<file path="src/rtl/fft_frame_sched.sv">
// ---------------------------------------------------------------------------
// fft_frame_sched
//
// Ping-pong frame scheduler between the decimating FIR and the R22SDF FFT.
// The write side aligns FIR samples to chirp boundaries and fills one half
// of a two-bank sample RAM with FFT_N samples per chirp. The read side then
// streams each completed bank into the FFT while the other bank fills.
// A bank is released when the FFT reports that it has emitted the frame.
// A chirp that finds no free bank is dropped. A chirp that arrives
// mid-fill restarts the current bank. Both cases raise a one-cycle
// status pulse.
//
// Ports
//   clk_i, rst_i       system clock, synchronous active-high reset
//   enable_i           gates acceptance of new chirps (not restarts)
//   chirp_start_i      one-cycle ramp-start pulse
//   sample_valid_i     FIR output strobe, qualifies sample_i
//   sample_i           FIR output sample
//   wr_en_o            RAM write enable (registered)
//   wr_addr_o          RAM write address {bank, index} (registered)
//   wr_data_o          RAM write data (registered sample_i)
//   fft_start_o        one-cycle pulse ahead of a frame's first read
//   fft_ready_i        FFT can accept a sample this cycle
//   rd_en_o            RAM read enable, one sample per asserted cycle
//   rd_addr_o          RAM read address {bank, index} (registered)
//   fft_done_i         FFT has emitted the frame; releases the bank
//   frame_drop_o       chirp rejected because no bank was free
//   frame_short_o      chirp restarted a partially filled bank
//   frame_ctr_o        count of released frames, wraps
// ---------------------------------------------------------------------------
module fft_frame_sched #(
    parameter int unsigned FFT_N      = 1024,
    parameter int unsigned N_WIDTH    = $clog2(FFT_N),
    parameter int unsigned DATA_WIDTH = 14,
    parameter int unsigned CTR_WIDTH  = 16
) (
    input  logic                  clk_i,
    input  logic                  rst_i,
    input  logic                  enable_i,
    input  logic                  chirp_start_i,
    input  logic                  sample_valid_i,
    input  logic [DATA_WIDTH-1:0] sample_i,
    output logic                  wr_en_o,
    output logic [N_WIDTH:0]      wr_addr_o,
    output logic [DATA_WIDTH-1:0] wr_data_o,
    output logic                  fft_start_o,
    input  logic                  fft_ready_i,
    output logic                  rd_en_o,
    output logic [N_WIDTH:0]      rd_addr_o,
    input  logic                  fft_done_i,
    output logic                  frame_drop_o,
    output logic                  frame_short_o,
    output logic [CTR_WIDTH-1:0]  frame_ctr_o
);

    typedef enum logic {W_IDLE, W_FILL} wstate_e;
    typedef enum logic [1:0] {R_IDLE, R_START, R_READ, R_WAIT} rstate_e;

    localparam logic [N_WIDTH-1:0] LAST_IDX = N_WIDTH'(FFT_N - 1);

    wstate_e               wstate_q, wstate_d;
    rstate_e               rstate_q, rstate_d;
    logic                  wr_bank_q, wr_bank_d;
    logic                  rd_bank_q, rd_bank_d;
    logic [1:0]            full_q, full_d;
    logic [N_WIDTH-1:0]    wr_idx_q, wr_idx_d;
    logic [N_WIDTH-1:0]    rd_idx_q, rd_idx_d;
    logic [CTR_WIDTH-1:0]  ctr_q, ctr_d;
    logic                  wr_en_q, wr_en_d;
    logic [N_WIDTH:0]      wr_addr_q, wr_addr_d;
    logic [DATA_WIDTH-1:0] wr_data_q, wr_data_d;
    logic                  drop_q, drop_d;
    logic                  short_q, short_d;

    logic release_w;   // R_WAIT sees fft_done_i: bank rd_bank_q is freed
    logic chirp_acc;   // new chirp that the write side may accept
    logic last_wr;     // write of the final index of the current bank
    logic restart_w;   // mid-fill chirp restarting the current bank
    logic write_w;     // a sample is written this cycle
    logic free_cur;    // wr_bank_q usable this cycle
    logic free_nxt;    // the other bank usable this cycle

    assign release_w = (rstate_q == R_WAIT) && fft_done_i;
    assign chirp_acc = chirp_start_i && enable_i;
    assign last_wr   = (wstate_q == W_FILL) && sample_valid_i && (wr_idx_q == LAST_IDX);
    assign restart_w = (wstate_q == W_FILL) && chirp_start_i && (wr_idx_q != '0) && !last_wr;
    assign write_w   = (wstate_q == W_FILL) && sample_valid_i && !restart_w;

    // A release in the same cycle makes its bank available to a chirp.
    assign free_cur = !full_q[wr_bank_q]  || (release_w && (rd_bank_q == wr_bank_q));
    assign free_nxt = !full_q[~wr_bank_q] || (release_w && (rd_bank_q != wr_bank_q));

    // -----------------------------------------------------------------------
    // State register
    // -----------------------------------------------------------------------
    always_ff @(posedge clk_i) begin
        if (rst_i) begin
            wstate_q  <= W_IDLE;
            rstate_q  <= R_IDLE;
            wr_bank_q <= 1'b0;
            rd_bank_q <= 1'b0;
            full_q    <= '0;
            wr_idx_q  <= '0;
            rd_idx_q  <= '0;
            ctr_q     <= '0;
            wr_en_q   <= 1'b0;
            wr_addr_q <= '0;
            wr_data_q <= '0;
            drop_q    <= 1'b0;
            short_q   <= 1'b0;
        end else begin
            wstate_q  <= wstate_d;
            rstate_q  <= rstate_d;
            wr_bank_q <= wr_bank_d;
            rd_bank_q <= rd_bank_d;
            full_q    <= full_d;
            wr_idx_q  <= wr_idx_d;
            rd_idx_q  <= rd_idx_d;
            ctr_q     <= ctr_d;
            wr_en_q   <= wr_en_d;
            wr_addr_q <= wr_addr_d;
            wr_data_q <= wr_data_d;
            drop_q    <= drop_d;
            short_q   <= short_d;
        end
    end

    // -----------------------------------------------------------------------
    // Write FSM next state
    // -----------------------------------------------------------------------
    always_comb begin
        wstate_d  = wstate_q;
        wr_bank_d = wr_bank_q;
        wr_idx_d  = wr_idx_q;
        unique case (wstate_q)
            W_IDLE: begin
                if (chirp_acc && free_cur) begin
                    wr_idx_d = '0;
                    wstate_d = W_FILL;
                end
            end
            W_FILL: begin
                if (last_wr) begin
                    // Frame completes; a coincident chirp is judged as if
                    // it arrived in W_IDLE against the other bank.
                    wr_bank_d = ~wr_bank_q;
                    wr_idx_d  = '0;
                    wstate_d  = (chirp_acc && free_nxt) ? W_FILL : W_IDLE;
                end else if (restart_w) begin
                    wr_idx_d = '0;
                end else if (sample_valid_i) begin
                    wr_idx_d = wr_idx_q + 1'b1;
                end
            end
            default: wstate_d = W_IDLE;
        endcase
    end

    // -----------------------------------------------------------------------
    // Write-side outputs and bank occupancy
    // -----------------------------------------------------------------------
    always_comb begin
        wr_en_d   = write_w;
        wr_addr_d = wr_addr_q;
        wr_data_d = wr_data_q;
        if (write_w) begin
            wr_addr_d = {wr_bank_q, wr_idx_q};
            wr_data_d = sample_i;
        end
        drop_d  = chirp_acc && (((wstate_q == W_IDLE) && !free_cur) || (last_wr && !free_nxt));
        short_d = restart_w;

        // Release and completion always target different banks.
        full_d = full_q;
        if (release_w) full_d[rd_bank_q] = 1'b0;
        if (last_wr)   full_d[wr_bank_q] = 1'b1;
    end

    // -----------------------------------------------------------------------
    // Read FSM next state
    // -----------------------------------------------------------------------
    always_comb begin
        rstate_d  = rstate_q;
        rd_bank_d = rd_bank_q;
        rd_idx_d  = rd_idx_q;
        ctr_d     = ctr_q;
        unique case (rstate_q)
            R_IDLE: begin
                if (full_q[rd_bank_q]) rstate_d = R_START;
            end
            R_START: begin
                rd_idx_d = '0;
                rstate_d = R_READ;
            end
            R_READ: begin
                if (fft_ready_i) begin
                    rd_idx_d = rd_idx_q + 1'b1;
                    if (rd_idx_q == LAST_IDX) rstate_d = R_WAIT;
                end
            end
            R_WAIT: begin
                if (fft_done_i) begin
                    rd_bank_d = ~rd_bank_q;
                    ctr_d     = ctr_q + 1'b1;
                    rstate_d  = R_IDLE;
                end
            end
            default: rstate_d = R_IDLE;
        endcase
    end

    // -----------------------------------------------------------------------
    // Outputs
    // -----------------------------------------------------------------------
    always_comb begin
        fft_start_o   = (rstate_q == R_START);
        rd_en_o       = (rstate_q == R_READ) && fft_ready_i;
        rd_addr_o     = {rd_bank_q, rd_idx_q};
        wr_en_o       = wr_en_q;
        wr_addr_o     = wr_addr_q;
        wr_data_o     = wr_data_q;
        frame_drop_o  = drop_q;
        frame_short_o = short_q;
        frame_ctr_o   = ctr_q;
    end

endmodule

</file>
<file path="config.mk">
export PLATFORM = asap7
export DESIGN_NAME = fft_frame_sched
export DESIGN_NICKNAME = d
export VERILOG_FILES = /design/src/rtl/fft_frame_sched.sv
export SDC_FILE = /design/constraint.sdc
export NUM_CORES = 1
export LEC_CHECK = 0
export ABC_CLOCK_PERIOD_IN_PS = 630
export BUFFER_PORTS_ARGS = -buffer_cell BUFx4_ASAP7_75t_R
export CAP_MARGIN = 20
export CORE_MARGIN = 1.2
export CORE_UTILIZATION = 56
export CORNER = WC
export CTS_CLUSTER_SIZE = 20
export DETAILED_ROUTE_END_ITERATION = 6
export GPL_ROUTABILITY_DRIVEN = 0
export PLACE_DENSITY = 0.84
export SLEW_MARGIN = 5
export SYNTH_ARGS = -nofsm -noshare
export SYNTH_HDL_FRONTEND = slang
export SYNTH_SLANG_ARGS = --single-unit
</file>
<file path="constraint.sdc">
# times in ps, capacitances in fF
create_clock -name clk_i -period 630 [get_ports clk_i]
set_input_delay 0 -clock clk_i [delete_from_list [all_inputs] [get_ports clk_i]]
set_output_delay 0 -clock clk_i [all_outputs]
set_load 2 [all_outputs]
</file>
==> results.tsv, run 1 <==
metric	value	unit
CP peak stage delay	122	ps
worst clock skew	10.5	ps
worst path required time	701	ps
top cell type's share of synthesized area	0.404	
WL/cell	1.62	um
Reg clk slew, reported paths	56	ps
Die ar.	143	um2
Pint	0.156	mW
syn avg cell area	0.124	um2
Die H	12.0	um
XOR/XNOR Fraction of Synth Area	0.0412	
actual slew at the worst max-slew pin	250	ps
max cap viols	0	
Root Buffer Master	BUFx2	
largest net degree at the start of global routing	52	
Final Net Count	507	
Slew headroom	0.220	
Lkg Pwr	955	nW
Sw Ratio	0.240	
ys async rst share	0	
DP Wirelength	653	um
Compound-Gate Fraction of Synth Area	0.179	
reg2reg setup slack	110	ps
Overall Global Routing Usage	0.0766	
Post-CTS Setup Inserts	0	
number of library cell types mapped by synthesis	30	
clock sinks	71	
post-layout instance area	61.3	um2
VDD IR max	1440	uV
WP data arrival	591	ps
fin. max-slew vios	0	
critical path capture point type	flop	
worst r2r src	wr_idx_q[0]	
crit path launch type	flop	
initial drt markers	55	
Layout area overhead	19.4	%
HP Class	primary input to flop	
Seq/Total Area, Yosys	0.404	
global-route wire length before repair	1.50	mm
RSZ-0062 raised after global routing	false	
clock group share of total power	0.347	
clock latency on the worst-skew pair	96	ps
Buf/Inv on CP	0	
Inserted Clock Buffers	9	
CTS HTree Levels	3	
Cell Rows	34	
Longest Clk Path Bufs	2	
worst hold start	sample_i[6]	
start point of the critical path	wr_idx_q[0]	
fraction of power consumed by combinational cells	0.120	
commonest cells in the netlist	DFFHQNx1 (71), INVx1 (70), BUFx2 (35)	
grt ovf	0	
Top delay family on crit path	simple AND/OR/NAND/NOR gates	
share of cells above drive strength 1	0.466	
Worst Path Max Fanout	32	
starting density of the core	0.588	
final hold violations	0	
Via Count	3580	
Worst path slowest cell	DFFHQNx1	
DP Area	57.2	um2
largest family of logic cells by synthesized area	simple AND/OR/NAND/NOR gates	
dominant cell type by area after synthesis	DFFHQNx1	
number of port buffers	77	
TritonRoute pass-1 iters	2	
# IOs	78	
period utilisation layout	0.825	
most common cell in the netlist	DFFHQNx1	
vias in the first global route	3374	
net switching component of the power	0.0496	mW
CP Cell Sequence	OR5x1, NOR3x2, AND2x4, OA21x2, OA211x2	
TritonCTS clock tree	built	
Setup CP Type	flop to flop	
Die W	12.0	um
post-synthesis adder-cell area fraction	0	
Pwr per Cell Area	3380	nW/um2
synthesized cell area	51.3	um2
DRC viols	0	
area of the core	87.2	um2
setup_tns	0	ps
FILL cells	438	
WL final	904	um
post-CTS resize count	0	
synth top area cells	DFFHQNx1 (40%), OA211x2 (7.7%), INVx1 (6.0%), BUFx2 (5.0%), NAND2x1 (4.8%)	
Synth Flop Type	DFFHQNx1	
status	complete, no violations	
fmax	1.92	GHz
Setup Viol. Count Final	0	
fraction of the mapped netlist area in simple logic gates	0.239	
Yosys warnings	1	
Diodes inserted	0	
Post-DRT Antenna Nets	0	
Final Critical Period	520	ps
sequential fraction of design power	0.533	
synthesis-stage register bit count	71	
post-synthesis cell count	414	
Vias/cell	6.40	
Syn Nets	435	
==> routing by layer <==
metal,share of wire,wire length (um),global-route usage,up-vias
M1,-,-,-,1464
M2,0.40,359,0.169,1886
M3,0.48,435,0.148,173
M4,0.070,63,0.0245,57
M5,0.051,46,0.0317,0
M6,0,0,0,0
M7,0,0,0,-
==> per-stage QoR <==
step	total power [mW]	util	hold slack [ps]	setup slack, ps	cells
2_1_floorplan	0.133	-	3.29	141	414
5_1_grt	0.213	0.702	0.00475	96.9	559
4_1_cts	0.208	0.700	5.96	112	557
3_5_place_dp	0.138	0.655	47.4	122	511
6_report	0.207	0.702	10.3	110	559
3_3_place_gp	0.137	0.655	48.1	130	511
==> power groups by stage <==
stage / clock, mW / combinational [mW] / sequential (mW)
after floorplan: 0 / 0.0184 / 0.114
after global placement: 0 / 0.0224 / 0.115
after detailed placement: 0 / 0.0226 / 0.115
after CTS: 0.0729 / 0.0249 / 0.110
after global routing: 0.0765 / 0.0261 / 0.111
final: 0.0717 / 0.0249 / 0.110
==> worst min-delay path, delay by kind of cell <==
family	cells	cell delay [ps]
AO/OA/AOI/OAI	1	31
buffers and inverters	2	49
AND/OR/NAND/NOR	1	25
==> area by class of cell <==
| class | count | area (um2) | share of cell area |
|---|---|---|---|
| clock inverters | 3 | 0.248 | 0.00405 |
| inverters | 70 | 3.08 | 0.0502 |
| well taps | 68 | 1.98 | 0.0324 |
| repair buffers | 109 | 10.2 | 0.166 |
| multi-input cells | 225 | 23.6 | 0.385 |
| flip-flops and latches | 71 | 20.7 | 0.338 |
| clock buffers | 13 | 1.49 | 0.0243 |
==> logic make-up after synthesis <==
| group | Yosys count |
|---|---|
| compound gates | 80 |
| simple gates | 132 |
| xor+xnor | 13 |
| buf+inv | 118 |
| flops | 71 |
==> layout by cell type (no fill, tap or decap), types with 5 or more instances in the layout <==
master	netlist	routed
AND4x1	6	6
AO21x1	10	10
BUFx2	35	42
OA21x2	9	9
OR3x1	13	13
AND2x2	20	20
INVx1	70	69
OR5x1	5	5
OR2x2	24	24
BUFx4	0	77
NAND2x1	28	28
OR4x1	6	6
NOR2x1	9	9
OA211x2	34	34
XNOR2x2	9	9
AND3x1	17	17
OAI21x1	15	15
DFFHQNx1	71	71
==> state kept, by name, summed over array words and instances (netlist names) <==
name           count
wr_idx_q          10
wr_en_o            1
wr_data_o         14
rd_idx_q          10
wr_bank_q          1
wstate_q           1
rd_bank_q          1
rstate_q           2
frame_ctr_o       16
wr_addr_o         11
full_q             2
frame_drop_o       1
frame_short_o      1
==> what timing repair did <==
action                                  CTS  global route
endpoints found under the setup margin    0             0
hold buffers                             30             2
hold endpoints to repair                 32             2
==> final timing paths <==
check | end | cells after the start
worst max-delay path | wr_data_o[13] | 5
worst min-delay path | wr_data_o[6] | 4
worst max register to register | wr_data_o[13] | 5
worst min register to register | frame_ctr_o[2] | 2
Note: power is estimated with default switching activity, not from simulation.
==> run 2, diff against run 1 <==
- ABC_CLOCK_PERIOD_IN_PS: 630 -> 520
- clock period: 630 -> 520 ps (I/O delays scaled with it)
==> results.tsv, run 2 (synthesis results as in run 1) <==
metric	value	unit
worst path required time	592	ps
final core occ	0.702	
VDD IR max	1270	uV
starting density of the core	0.588	
worst clock skew	8.81	ps
share of cells above drive strength 1	0.471	
Setup Viol. Count Final	0	
Top delay family on crit path	simple AND/OR/NAND/NOR gates	
setup_tns	0	ps
Lkg Pwr	955	nW
Die W	12.0	um
DP Wirelength	665	um
area of the core	87.2	um2
Inserted Clock Buffers	9	
CTS HTree Levels	3	
WL/cell	1.61	um
Die H	12.0	um
FILL cells	479	
WP data arrival	557	ps
clock latency on the worst-skew pair	94	ps
Setup CP Type	flop to flop	
Final Critical Period	486	ps
HP Class	primary input to flop	
clock sinks	71	
actual slew at the worst max-slew pin	187	ps
final hold violations	0	
TritonCTS clock tree	built	
Longest Clk Path Bufs	2	
RSZ-0062 raised after global routing	false	
Pwr per Cell Area	3800	nW/um2
critical path capture point type	flop	
WL final	904	um
Final Net Count	513	
Post-DRT Antenna Nets	0	
Slew headroom	0.415	
Via Count	3543	
Reg clk slew, reported paths	49	ps
Vias/cell	6.29	
number of port buffers	77	
Worst path slowest cell	DFFHQNx1	
Die ar.	143	um2
post-CTS resize count	0	
global-route wire length before repair	1.49	mm
fmax	2.06	GHz
max FFs per register	16	
CP peak stage delay	104	ps
vias in the first global route	3387	
grt ovf	0	
Layout area overhead	19.4	%
Diodes inserted	0	
Cell Rows	34	
status	complete, no violations	
commonest non-fill, non-tap cell in the layout	BUFx4	
max cap viols	0	
most frequent cells in the layout	BUFx4 (77), DFFHQNx1 (71), INVx1 (69)	
crit-path most repeated cell	OR3x1	
largest net degree at the start of global routing	33	
initial drt markers	112	
Overall Global Routing Usage	0.0770	
TritonRoute pass-1 iters	4	
Root Buffer Master	BUFx2	
fin. max-slew vios	0	
DRC viols	0	
CP Cell Sequence	OR3x1, OR5x1, BUFx2, OR3x1, OR3x1, NAND2x1, AND3x1	
Buf/Inv on CP	1	
period utilisation layout	0.934	
# IOs	78	
crit path launch type	flop	
Worst Path Max Fanout	7	
## run 2: cell types whose count changed in the layout (fill, tap and decap cells not counted)
cell,previous run,this run
BUFx2,42,48
INVx3,2,0
BUFx24,1,0
BUFx4f,1,2
BUFx5,0,1
INVx5,1,0
## run 2: repair_timing
item,CTS,global route
setup endpoints to repair,0,0
hold endpoints to repair,32,3
hold buffers,26,2
setup buffers,0,0
## run 2: layout make-up
type	instances	area, um2	share of cell area
Tap cell	68	1.98	0.0324
Clock buffer	14	1.24	0.0202
Timing Repair Buffer	115	10.7	0.174
Multi-Input combinational cell	225	23.6	0.385
Sequential cell	71	20.7	0.338
Inverter	70	3.08	0.0502
## run 2: worst paths after layout
check                               startpoint              to  slack (ps)  depth (start not counted)
worst max-delay path            frame_ctr_o[2]  frame_ctr_o[8]          34                          7
worst min register to register     rd_idx_q[1]     rd_idx_q[1]         103                          2
worst min-delay path            sample_valid_i         wr_en_o          13                          6
worst max register to register  frame_ctr_o[2]  frame_ctr_o[8]          34                          7
## run 2: per-layer routing
layer  global-route usage  vias to the layer above  wire (um)  share of wire
M7                      0                        -          0              0
M6                      0                        0          0              0
M5                 0.0342                        0         47          0.052
M4                 0.0236                       55         64          0.071
M3                  0.149                      167        428           0.47
M2                  0.170                     1848        364           0.40
M1                      -                     1473          -              -
## run 2: power by group
| group | switching [mW] | internal (mW) | total [mW] |
|---|---|---|---|
| sequential | 0.00131 | 0.132 | 0.133 |
| clock | 0.0402 | 0.0282 | 0.0684 |
| combinational | 0.0136 | 0.0165 | 0.0309 |
| total | 0.0551 | 0.176 | 0.232 |
## run 2: worst reg2reg max path: cells and delay by family, from the launching register on
kind / cells / stage delay, ps
AND/OR/NAND/NOR: 6 / 314
buffers and inverters: 1 / 47
flip-flops: 1 / 104
## run 2: through the flow
| step | worst slack, ps | std cells | cell area, um2 | hold WS, ps | power [mW] |
|---|---|---|---|---|---|
| 2_1_floorplan | 31.1 | 414 | 51.3 | 3.29 | 0.161 |
| 3_3_place_gp | 55.2 | 521 | 58.0 | 48.4 | 0.167 |
| 3_5_place_dp | 44.3 | 521 | 58.0 | 48.6 | 0.167 |
| 4_1_cts | 32.7 | 561 | 61.1 | 0.296 | 0.234 |
| 5_1_grt | 16.0 | 563 | 61.2 | 2.92 | 0.239 |
| 6_report | 34.5 | 563 | 61.2 | 13.2 | 0.232 |
==> run 3, diff against run 2 <==
- CORE_ASPECT_RATIO: not set -> 1.4
==> results.tsv, run 3 (synthesis results as in run 1) <==
metric	value	unit
RSZ-0062 raised after global routing	false	
initial drt markers	72	
Reg clk slew, reported paths	33	ps
Slew headroom	0.418	
TritonCTS clock tree	built	
largest net degree at the start of global routing	41	
fmax	2.10	GHz
max FFs per register	16	
status	complete, no violations	
worst path required time	589	ps
Pwr per Cell Area	3930	nW/um2
clock latency on the worst-skew pair	91	ps
WHS	5.09	ps
# IOs	78	
final setup margin	42.9	ps
most frequent cells in the layout	BUFx4 (86), DFFHQNx1 (71), INVx1 (69)	
number of port buffers	77	
Final Critical Period	477	ps
Post-CTS Setup Inserts	0	
Post-DRT Antenna Nets	0	
Lkg Pwr	959	nW
DP Wirelength	667	um
Setup CP Type	flop to flop	
grt M3 use	0.162	
commonest non-fill, non-tap cell in the layout	BUFx4	
worst clock skew	5.42	ps
Overall Global Routing Usage	0.0797	
Vias/cell	6.25	
Setup WS pre-CTS	46.5	ps
clock sinks	71	
actual slew at the worst max-slew pin	186	ps
period utilisation layout	0.918	
WL/cell	1.56	um
starting density of the core	0.576	
Inserted Clock Buffers	9	
area of the core	89.1	um2
vias in the first global route	3538	
global-route wire length before repair	1.53	mm
fin. max-slew vios	0	
VDD IR max	1740	uV
Layout Cells excl Fill	575	
Pwr Total	0.242	mW
Root Buffer Master	BUFx4	
final hold violations	0	
HP Class	primary input to flop	
Worst Path Max Fanout	7	
WL final	897	um
CTS HTree Levels	3	
Die W	10.5	um
setup_tns	0	ps
Die ar.	144	um2
Placed Instances	535	
DRC viols	0	
Final Net Count	510	
Cell Rows	41	
grt ovf	0	
TritonRoute pass-1 iters	4	
Via Count	3594	
crit path launch type	flop	
Layout area overhead	20.3	%
Die H	13.7	um
busiest layer in global routing	M3	
max cap viols	0	
Diodes inserted	0	
WP data arrival	546	ps
M2 Resource Use GR	0.160	
critical path capture point type	flop	
share of cells above drive strength 1	0.469	
Setup Viol. Count Final	0	
M4 Use GR	0.0283	
Longest Clk Path Bufs	2	
-- run 3: cell count changes in the layout (fill, tap and decap cells not counted), sizes merged --
cell	delta
BUF	-2
-- run 3: power breakdown --
group | internal [mW] | total, mW | switching (mW)
clock network | 0.0368 | 0.0778 | 0.0410
logic | 0.0163 | 0.0307 | 0.0136
registers | 0.132 | 0.134 | 0.00129
total | 0.185 | 0.242 | 0.0558
-- run 3: worst paths after layout --
path                        from        endpoint  slack, ps  cells after the start
setup / recovery  frame_ctr_o[2]  frame_ctr_o[8]         43                      7
hold / removal        fft_done_i  frame_ctr_o[0]          5                      4
setup reg to reg  frame_ctr_o[2]  frame_ctr_o[8]         43                      7
hold reg to reg   frame_ctr_o[1]  frame_ctr_o[2]        104                      2
-- run 3: metal layers --
layer,part of all wire,wire [um],up-vias
M1,-,-,1469
M2,0.37,331,1865
M3,0.50,445,199
M4,0.076,68,61
M5,0.058,52,0
M6,0,0,0
M7,0,0,-
-- run 3: stage by stage --
| step | util | cell area (um2) |
|---|---|---|
| floorplan | - | 51.3 |
| CTS | 0.693 | 61.7 |
| detailed placement | 0.656 | 58.4 |
| finish | 0.693 | 61.7 |
| global placement | 0.656 | 58.4 |
| global route | 0.693 | 61.7 |
-- run 3: layout make-up --
type	instances	area, um2
Inverter	70	3.08
Tap cell	82	2.39
Multi-Input combinational cell	225	23.6
Fill cell	460	27.4
Sequential cell	71	20.7
Clock buffer	15	1.49
Timing Repair Buffer	112	10.5
-- run 3: what timing repair did --
action	in CTS	in global routing
hold buffers	25	0
hold endpoints to repair	34	0
resized for setup	0	0
-- run 3: critical path, cell delays in order, from the launching register on --
cell	delay [ps]
DFFHQNx1	97
OR3x1	56
OR5x1	78
BUFx2	46
OR3x1	63
OR3x1	56
NAND2x1	19
AND3x1	38
